--- src/rtl/regfile_pkg.sv ---
// Shared definitions for the pipelined core's integer register file.
// Decode and writeback import the same XLEN/NREG defaults so that the widths
// on both sides of the file always agree.
package regfile_pkg;

  // Default data width and register count for the pipelined core.
  localparam int XLEN_DEFAULT = 32;
  localparam int NREG_DEFAULT = 32;

  // Register 0 is hardwired to zero. Writes to it and scoreboard sets on it
  // are dropped.
  localparam int REG_ZERO = 0;

  // After reset the file first zeroes every entry (CLEAR). It then stays in
  // RUN until the next reset.
  typedef enum logic {
    CLEAR,
    RUN
  } rf_state_t;

endpackage : regfile_pkg

--- src/rtl/regfile_read_port.sv ---
// One read port of the register file. It applies the zero-register rule,
// the optional write-to-read bypass, and busy masking to the raw array and
// scoreboard values that the top module supplies.
module regfile_read_port
  import regfile_pkg::*;
#(
  parameter int XLEN   = XLEN_DEFAULT,
  parameter int AW     = $clog2(NREG_DEFAULT),
  parameter bit BYPASS = 1'b1
) (
  input  logic            ready,
  input  logic [AW-1:0]   addr,
  input  logic [XLEN-1:0] rdata,
  input  logic            busy_bit,
  input  logic            we,
  input  logic [AW-1:0]   waddr,
  input  logic [XLEN-1:0] wdata,
  output logic [XLEN-1:0] rd,
  output logic            busy
);

  logic hit;
  logic use_bypass;

  // Resolve the read data and busy flag for this port in the same cycle.
  always_comb begin
    // NOTE: every output gets a default first, so no path through the block
    // can leave a value held and infer a latch.
    rd         = '0;
    busy       = 1'b0;
    hit        = ready && we && (waddr == addr) && (waddr != AW'(REG_ZERO));
    use_bypass = BYPASS && hit;
    if (ready && (addr != AW'(REG_ZERO))) begin
      rd   = use_bypass ? wdata : rdata;
      // A producer that retires this cycle is no longer a hazard once its
      // result is forwarded.
      busy = busy_bit && !use_bypass;
    end
  end

endmodule : regfile_read_port

--- src/rtl/regfile_sb.sv ---
// Integer register file for the pipelined core. It has two combinational
// read ports and one write port, a hardwired-zero register 0, an optional
// write-to-read bypass, a sequenced post-reset clear, and a busy-bit
// scoreboard that decode sets and writeback clears.
module regfile_sb
  import regfile_pkg::*;
#(
  parameter int  XLEN   = XLEN_DEFAULT,
  parameter int  NREG   = NREG_DEFAULT,
  parameter bit  BYPASS = 1'b1,
  localparam int AW     = $clog2(NREG)
) (
  input  logic            clk,
  input  logic            rst,
  input  logic [AW-1:0]   a1,
  input  logic [AW-1:0]   a2,
  output logic [XLEN-1:0] rd1,
  output logic [XLEN-1:0] rd2,
  input  logic            we3,
  input  logic [AW-1:0]   a3,
  input  logic [XLEN-1:0] wd3,
  input  logic            sb_set,
  input  logic [AW-1:0]   sb_addr,
  output logic            busy1,
  output logic            busy2,
  output logic            ready
);

  rf_state_t       state;
  logic [AW-1:0]   cnt;
  logic [XLEN-1:0] mem [NREG];
  logic [NREG-1:0] busy;

  logic            wr_en;
  logic            set_en;

  // Writes and scoreboard sets count only in RUN, and never for register 0.
  assign wr_en  = (state == RUN) && we3    && (a3      != AW'(REG_ZERO));
  assign set_en = (state == RUN) && sb_set && (sb_addr != AW'(REG_ZERO));

  // Clear-sequence controller. Walk cnt through every entry, then enter RUN
  // and raise ready.
  always_ff @(posedge clk or negedge rst) begin
    // NOTE: sequential state uses non-blocking assignments, so every flop
    // samples pre-edge values no matter how the statements are ordered.
    if (!rst) begin
      state <= CLEAR;
      cnt   <= '0;
      ready <= 1'b0;
    end else if (state == CLEAR) begin
      cnt <= cnt + AW'(1);
      if (cnt == AW'(NREG - 1)) begin
        state <= RUN;
        ready <= 1'b1;
      end
    end
  end

  // Register array. During CLEAR it is zeroed one entry per cycle; in RUN it
  // takes writeback data.
  // NOTE: the array has no reset branch. The CLEAR sequence gives it defined
  // contents, so it can still map onto plain RAM cells.
  always_ff @(posedge clk) begin
    if (state == CLEAR) begin
      mem[cnt] <= '0;
    end else if (wr_en) begin
      mem[a3] <= wd3;
    end
  end

  // Scoreboard. Writeback retires the producer; decode issues a new one. The
  // set comes second, so it wins when both hit the same register.
  always_ff @(posedge clk or negedge rst) begin
    if (!rst) begin
      busy <= '0;
    end else begin
      if (wr_en) begin
        busy[a3] <= 1'b0;
      end
      if (set_en) begin
        busy[sb_addr] <= 1'b1;
      end
    end
  end

  regfile_read_port #(
    .XLEN   (XLEN),
    .AW     (AW),
    .BYPASS (BYPASS)
  ) u_port1 (
    .ready    (ready),
    .addr     (a1),
    .rdata    (mem[a1]),
    .busy_bit (busy[a1]),
    .we       (we3),
    .waddr    (a3),
    .wdata    (wd3),
    .rd       (rd1),
    .busy     (busy1)
  );

  regfile_read_port #(
    .XLEN   (XLEN),
    .AW     (AW),
    .BYPASS (BYPASS)
  ) u_port2 (
    .ready    (ready),
    .addr     (a2),
    .rdata    (mem[a2]),
    .busy_bit (busy[a2]),
    .we       (we3),
    .waddr    (a3),
    .wdata    (wd3),
    .rd       (rd2),
    .busy     (busy2)
  );

endmodule : regfile_sb

--- config.mk ---
export PLATFORM = ihp-sg13g2
export DESIGN_NAME = regfile_sb
export DESIGN_NICKNAME = d
export VERILOG_FILES = /design/src/rtl/regfile_pkg.sv /design/src/rtl/regfile_read_port.sv /design/src/rtl/regfile_sb.sv
export SDC_FILE = /design/constraint.sdc
export NUM_CORES = 1
export LEC_CHECK = 0
export ABC_AREA = 1
export BUFFER_PORTS_ARGS = -buffer_cell sg13g2_buf_2
export CORE_ASPECT_RATIO = 0.9
export CORE_UTILIZATION = 50
export CTS_CLUSTER_DIAMETER = 150
export DETAILED_ROUTE_END_ITERATION = 8
export GPL_TIMING_DRIVEN = 1
export PLACE_DENSITY = 0.67
export SETUP_SLACK_MARGIN = 0.5
export SLEW_MARGIN = 10
export SYNTH_ARGS = -nofsm -noshare
export SYNTH_HDL_FRONTEND = slang
export SYNTH_HIERARCHICAL = 1
export SYNTH_SLANG_ARGS = --single-unit
--- constraint.sdc ---
create_clock -name clk -period 2.1 [get_ports clk]
set_clock_uncertainty 0.05 [all_clocks]
set_input_delay 0.21 -clock clk [delete_from_list [all_inputs] [get_ports clk]]
set_output_delay 0.21 -clock clk [all_outputs]
set_load 0.02 [all_outputs]
== Word level (Yosys, flattened, before mapping) ==
Memory sizes are Yosys's and may differ from the RTL's.
Index checks and enable logic that the tools add are counted.
Word-level totals
  flip-flop bits (word level): 39
  memory bits (writable): 1024
  output and inout bits: 67
  memories: 1
Cells by class
  add/subtract/negate cells: 1
  $lt $le $gt $ge: 6
  eq/ne operators: 3
  muxes and demuxes: 25
  bitwise operators: 4
  reductions and logical operators: 23
Memory list
  mem: words 32, width 32, read ports 2, clocked after Yosys merged registers in 0, wr ports 1, line regfile_sb.sv:31  | logic [XLEN-1:0] mem [NREG];
Operator list (number)
  32-bit 2-to-1 mux: 7
  32-bit AND: 1
  32-bit inverter: 1
  32-bit bitwise OR: 1
  32-bit OR reduction: 1
  5-bit by 6-bit < comparator with 1-bit output, second input constant: 4
  5-bit nonzero test: 4
  1-bit logical AND: 15
  1-bit 2-to-1 mux: 13
  1-bit binary-select mux with 5-bit select: 2
  1-bit demux with 5-bit select: 2
  5-bit == test: 2
  5-bit by 1-bit >= comparator with 1-bit output, second input constant: 2
  5-bit by 1-bit adder with 5-bit output, second input constant: 1
  5-bit == test, second input constant: 1
  5-bit 2-to-1 mux: 1
  1-bit logical NOT: 2
  2-bit AND reduction: 1
  1-bit inverter: 1

== Depth between registers and ports, before layout ==
  depth in word-level cells: 9
  mapped depth: 17
  depth with buffers taken out: 11

== Modules after synthesis ==
Netlist, hierarchy kept.
By module, submodules not included
  regfile_sb: times used 1, cells each 9379, area an instance 125741.4 um2, seq. area each 52026.1 um2
  regfile_read_port: times used 2, cells each 201, area an instance 1945.0 um2, seq. area each 0.0 um2

== Worst setup path before layout ==
OpenSTA, ideal clock, no wires.
  path type: input-to-output
  start: input port a2[0]
  end: output port rd2[31]
  arrival: 1305 ps
  required time: 1840 ps
  setup slack: 535 ps
  cell stages on the path: 14
  path buffers: 5
  path through: buf_2 -> inv_1 -> buf_2 -> buf_2 -> buf_2 -> buf_2 -> o21ai_1 -> o21ai_1 -> nand2_1 -> nand3_1 -> nand3_1 -> nand2_1 -> nand2b_1 -> nor2b_1
Between the ends
  longest elaborated chain between the ends: 5
RTL lines
  from (decl): line regfile_sb.sv:16  | input logic [AW-1:0] a2,
  parallel branches: the longest is 4 deep, another holds memory 32 x 32 bit
  32-bit 2-to-1 mux *: line regfile_read_port.sv:33  | if (ready && (addr != AW'(REG_ZERO))) begin
  to (decl): line regfile_sb.sv:18  | output logic [XLEN-1:0] rd2,
Every way passes the cells marked *.

== Worst setup path in the final report ==
  start: input port a1[2]
  end: output port rd1[4]
Between the ends
  longest elaborated chain between the ends: 5
RTL lines
  from (decl): line regfile_sb.sv:15  | input logic [AW-1:0] a1,
  parallel branches: the longest is 4 deep, another holds memory 32 x 32 bit
  32-bit 2-to-1 mux *: line regfile_read_port.sv:33
  to (decl): line regfile_sb.sv:17  | output logic [XLEN-1:0] rd1,
Marks and branches as above.

==> results by group <==
Outcome
  – Status: finished with violations
  – Failing checks: fanout limit

Clocking
  – Longest Clk Path Bufs: 4
  – CTS root buffer: buf_16
  – Clock sinks: 1062
  – CTS tree: built
  – Reg clk slew, reported paths: 20 ps
  – Num CTS Buffers: 182
  – H-tree depth: 5
  – Skew-Pair Late Insertion Delay: 430 ps

GRT
  – Largest net degree at the start of global routing: 17
  – Initial antenna violation count: 2
  – Number of global-route vias before repair: 72100
  – First-pass GRT wire length: 577000 µm
  – Remaining Overflow, GRT: 0
  – Tot GR Track Use: 17.0%

Setup path
  – Data required time of the worst path: 1840 ps
  – Worst reg-to-reg setup slack: 230 ps
  – WS Path Type: in2out
  – Crit path DAT: 1740 ps
  – FF-to-FF path depth: 16
  – Cell Chain, Critical Path: buf_8 -> inv_2 -> buf_8 -> buf_8 -> buf_8 -> buf_2 -> a21oi_1 -> o21ai_1 -> nand3_1 -> nand3_1 -> nand2_1 -> nand2_1 -> nand2_2 -> nand2b_2 -> nor2b_2 -> buf_8
  – Most frequent CP cell: buf_8
  – CP startpoint kind: input pin
  – Critical Path End Type: output pin
  – Worst r2r dst: mem[27][20]$_DFFE_PP_
  – Slowest stage delay, CP: 220 ps
  – CP Max Fanout: 8
  – Max stage delay cell, worst path: nor2b_2
  – Reg2reg start: state$_DFF_PN0_

Final layout
  – Final core occ: 63.7%
  – Most frequent cells in the layout: nand2_1, nand3_1, dfrbpq_1
  – Fill count: 13200
  – Final Non-Filler Cells: 12100
  – Design area: 164000 µm²
  – Most common cell after layout, fill and taps aside: nand2_1
  – Fraction of layout cells with a size suffix above 1: 16.7%
  – Synth-to-Final Area Change: 26.5%
  – Nets: 12200

Drt
  – Vias per cell: 6.39
  – Drt wl/cell: 33.9 µm
  – Vias: 77500
  – DRC: 0
  – Drt first pass iters: 5
  – ANT nets after route: 0
  – Routed WL: 411000 µm
  – Routed Metal2 length: 180000 µm
  – Routed wl Metal4: 46100 µm
  – Drt initial violations: 7253
  – Metal3 WL: 184000 µm

Placement
  – DP Wirelength: 310000 µm
  – Placed cell area: 145000 µm²
  – Buffers on Ports: 122
  – DP Cell Count: 11700
  – Routability cong.: 0.541

STA
  – Fin. Hold Viols: 0
  – Worst rel slew slack: 84.1%
  – Fmax: 500 MHz
  – Max-fanout violation count: 1
  – Final period util: 95.3%
  – Final Setup Violations: 0
  – Slew Limit Fails: 0
  – Unrepaired setup endpoints after global routing: true
  – Final min period: 2000 ps
  – Worst-Margin Slew: 399 ps

Flow run
  – MaxCap Viol Count: 0

Floorplanning
  – Area of the die: 296000 µm²
  – Die Wd: 572 µm
  – Die height: 518 µm
  – Starting density of the core: 50.4%
  – Tapcells inserted: 0
  – FP Rows: 127
  – Core area: 257000 µm²
  – IO Pins: 123

Yosys
  – Ys Warns: 5
  – Flops & latches, synth: 1062
  – Main combinational cell family by area after synthesis: simple AND/OR/NAND/NOR gates
  – Syn Std Cell Area: 130000 µm²
  – Seq/Total Area, Yosys: 40.1%
  – XOR/XNOR Fraction of Synth Area: 0.0784%
  – Post-synthesis mux area share: 0%
  – Cell count after synthesis: 9781
  – Synth Area per Inst: 13.3 µm²
  – Most common flop cell mapped by yosys: dfrbpq_1
  – Compound-Gate Fraction of Synth Area: 12.8%
  – Simple-Gate Fraction of Synth Area: 33.2%
  – Yosys cell types: 30

Pwr
  – Pint: 44.1 mW
  – Switch Pwr: 11.1 mW
  – Leakage power: 7070 nW
  – Clock group share of total power: 35.9%
  – Cell Pwr Density: 337 nW/µm²
  – Overall Power: 55.2 mW
  – Maximum VDD drop: 26.5 mV
  – Comb pwr share: 12.0%
  – Sequential Power Share: 52.1%
  – Switch share: 20.0%

Hold path
  – Hold endpoint: mem[3][15]$_DFFE_PP_
  – Hold depth: 5
  – Hold Path Class: in2reg
  – HP Start: wd3[15]
==> through the flow <==
step | TNS [ps] | hold slack (ps) | setup WS (ps)
5_1_grt | -224 | -3.10 | -79.5
6_report | 0 | 102 | 99.0
3_3_place_gp | -1550 | 225 | -112
4_1_cts | 0 | 3.26 | 68.1
3_5_place_dp | -10750 | 228 | -463
2_1_floorplan | 0 | 214 | 535
==> area by class of cell <==
| type | count | area [µm²] | share of cell area, % |
|---|---|---|---|
| clock inverter | 1 | 7.26 | 0.00443 |
| clock buffer | 187 | 8480 | 5.17 |
| sequential | 1062 | 52100 | 31.8 |
| multi-input combinational | 7032 | 60500 | 36.9 |
| timing repair buffer | 2144 | 31700 | 19.3 |
| tie | 1024 | 7430 | 4.53 |
| antenna | 2 | 10.9 | 0.00664 |
| inverter | 667 | 3720 | 2.27 |
==> power by group through the flow <==
| stage | registers [mW] | clock network [mW] | logic [mW] |
|---|---|---|---|
| 6_report | 28.8 | 19.8 | 6.62 |
| 5_1_grt | 28.8 | 20.4 | 7.07 |
| 4_1_cts | 28.7 | 19.6 | 5.96 |
| 3_5_place_dp | 28.9 | 0 | 5.55 |
| 3_3_place_gp | 28.9 | 0 | 5.43 |
| 2_1_floorplan | 28.8 | 0 | 3.43 |
==> logic make-up after synthesis <==
group | after synthesis
AOI/OAI and AO/OA | 1823
xor gates and xnor gates | 7
buffers and inverters | 1686
DFF | 1062
other | 1
and+or+nand+nor | 5202
==> what timing repair did <==
item,in CTS,in global routing
hold buffers,13,0
hold endpoints to repair,37,0
setup buffers,110,86
gates cloned,0,0
resized for setup,537,596
pin swaps,84,135
setup endpoints to repair,1078,1090
==> synth_stat cells (3+ instances only) <==
cell / number / share of area, %
nand2_1: 2674 / 15
nor2_2: 41 / 0.34
inv_2: 6 / 0.034
inv_1: 658 / 2.8
a22oi_1: 4 / 0.033
dfrbpq_1: 1062 / 40
nand2b_1: 148 / 1.0
nand2b_2: 59 / 0.66
buf_2: 246 / 1.7
nor2_1: 76 / 0.43
nand3_1: 1949 / 14
buf_8: 301 / 5.5
o21ai_1: 967 / 6.8
buf_16: 33 / 1.2
nor3_1: 6 / 0.042
nor2b_1: 44 / 0.31
xnor2_1: 5 / 0.056
buf_4: 25 / 0.28
inv_4: 3 / 0.025
nand2_2: 139 / 1.2
nor2b_2: 61 / 0.60
buf_1: 414 / 2.3
a21oi_1: 849 / 5.9
==> layer usage <==
| layer | GRT usage [%] | part of all wire [%] |
|---|---|---|
| Metal5 | 0.0648 | 0.46 |
| Metal3 | 28.2 | 45 |
| Metal4 | 2.82 | 11 |
| Metal2 | 38.2 | 44 |
==> registers in the layout (all words and copies together), names as in the netlist <==
signal / flops
state: 1
busy: 31
cnt: 5
ready: 1
mem: 1024
==> worst max-delay path by stage <==
stage,from,to
after floorplan,a2[0],rd2[31]
after global placement,a1[2],rd1[31]
after detailed placement,a2[2],rd2[9]
after CTS,ready$_DFFE_PN0P_,rd1[11]
after global routing,mem[30][4]$_DFFE_PP_,rd1[4]
final,a1[2],rd1[4]
==> worst max-delay path, delay by kind of cell <==
kind,cells,cell delay [ps]
buffers and inverters,7,670
and+or+nand+nor,7,660
AOI/OAI and AO/OA,2,190
No activity file was read; power rests on OpenSTA's default activity.
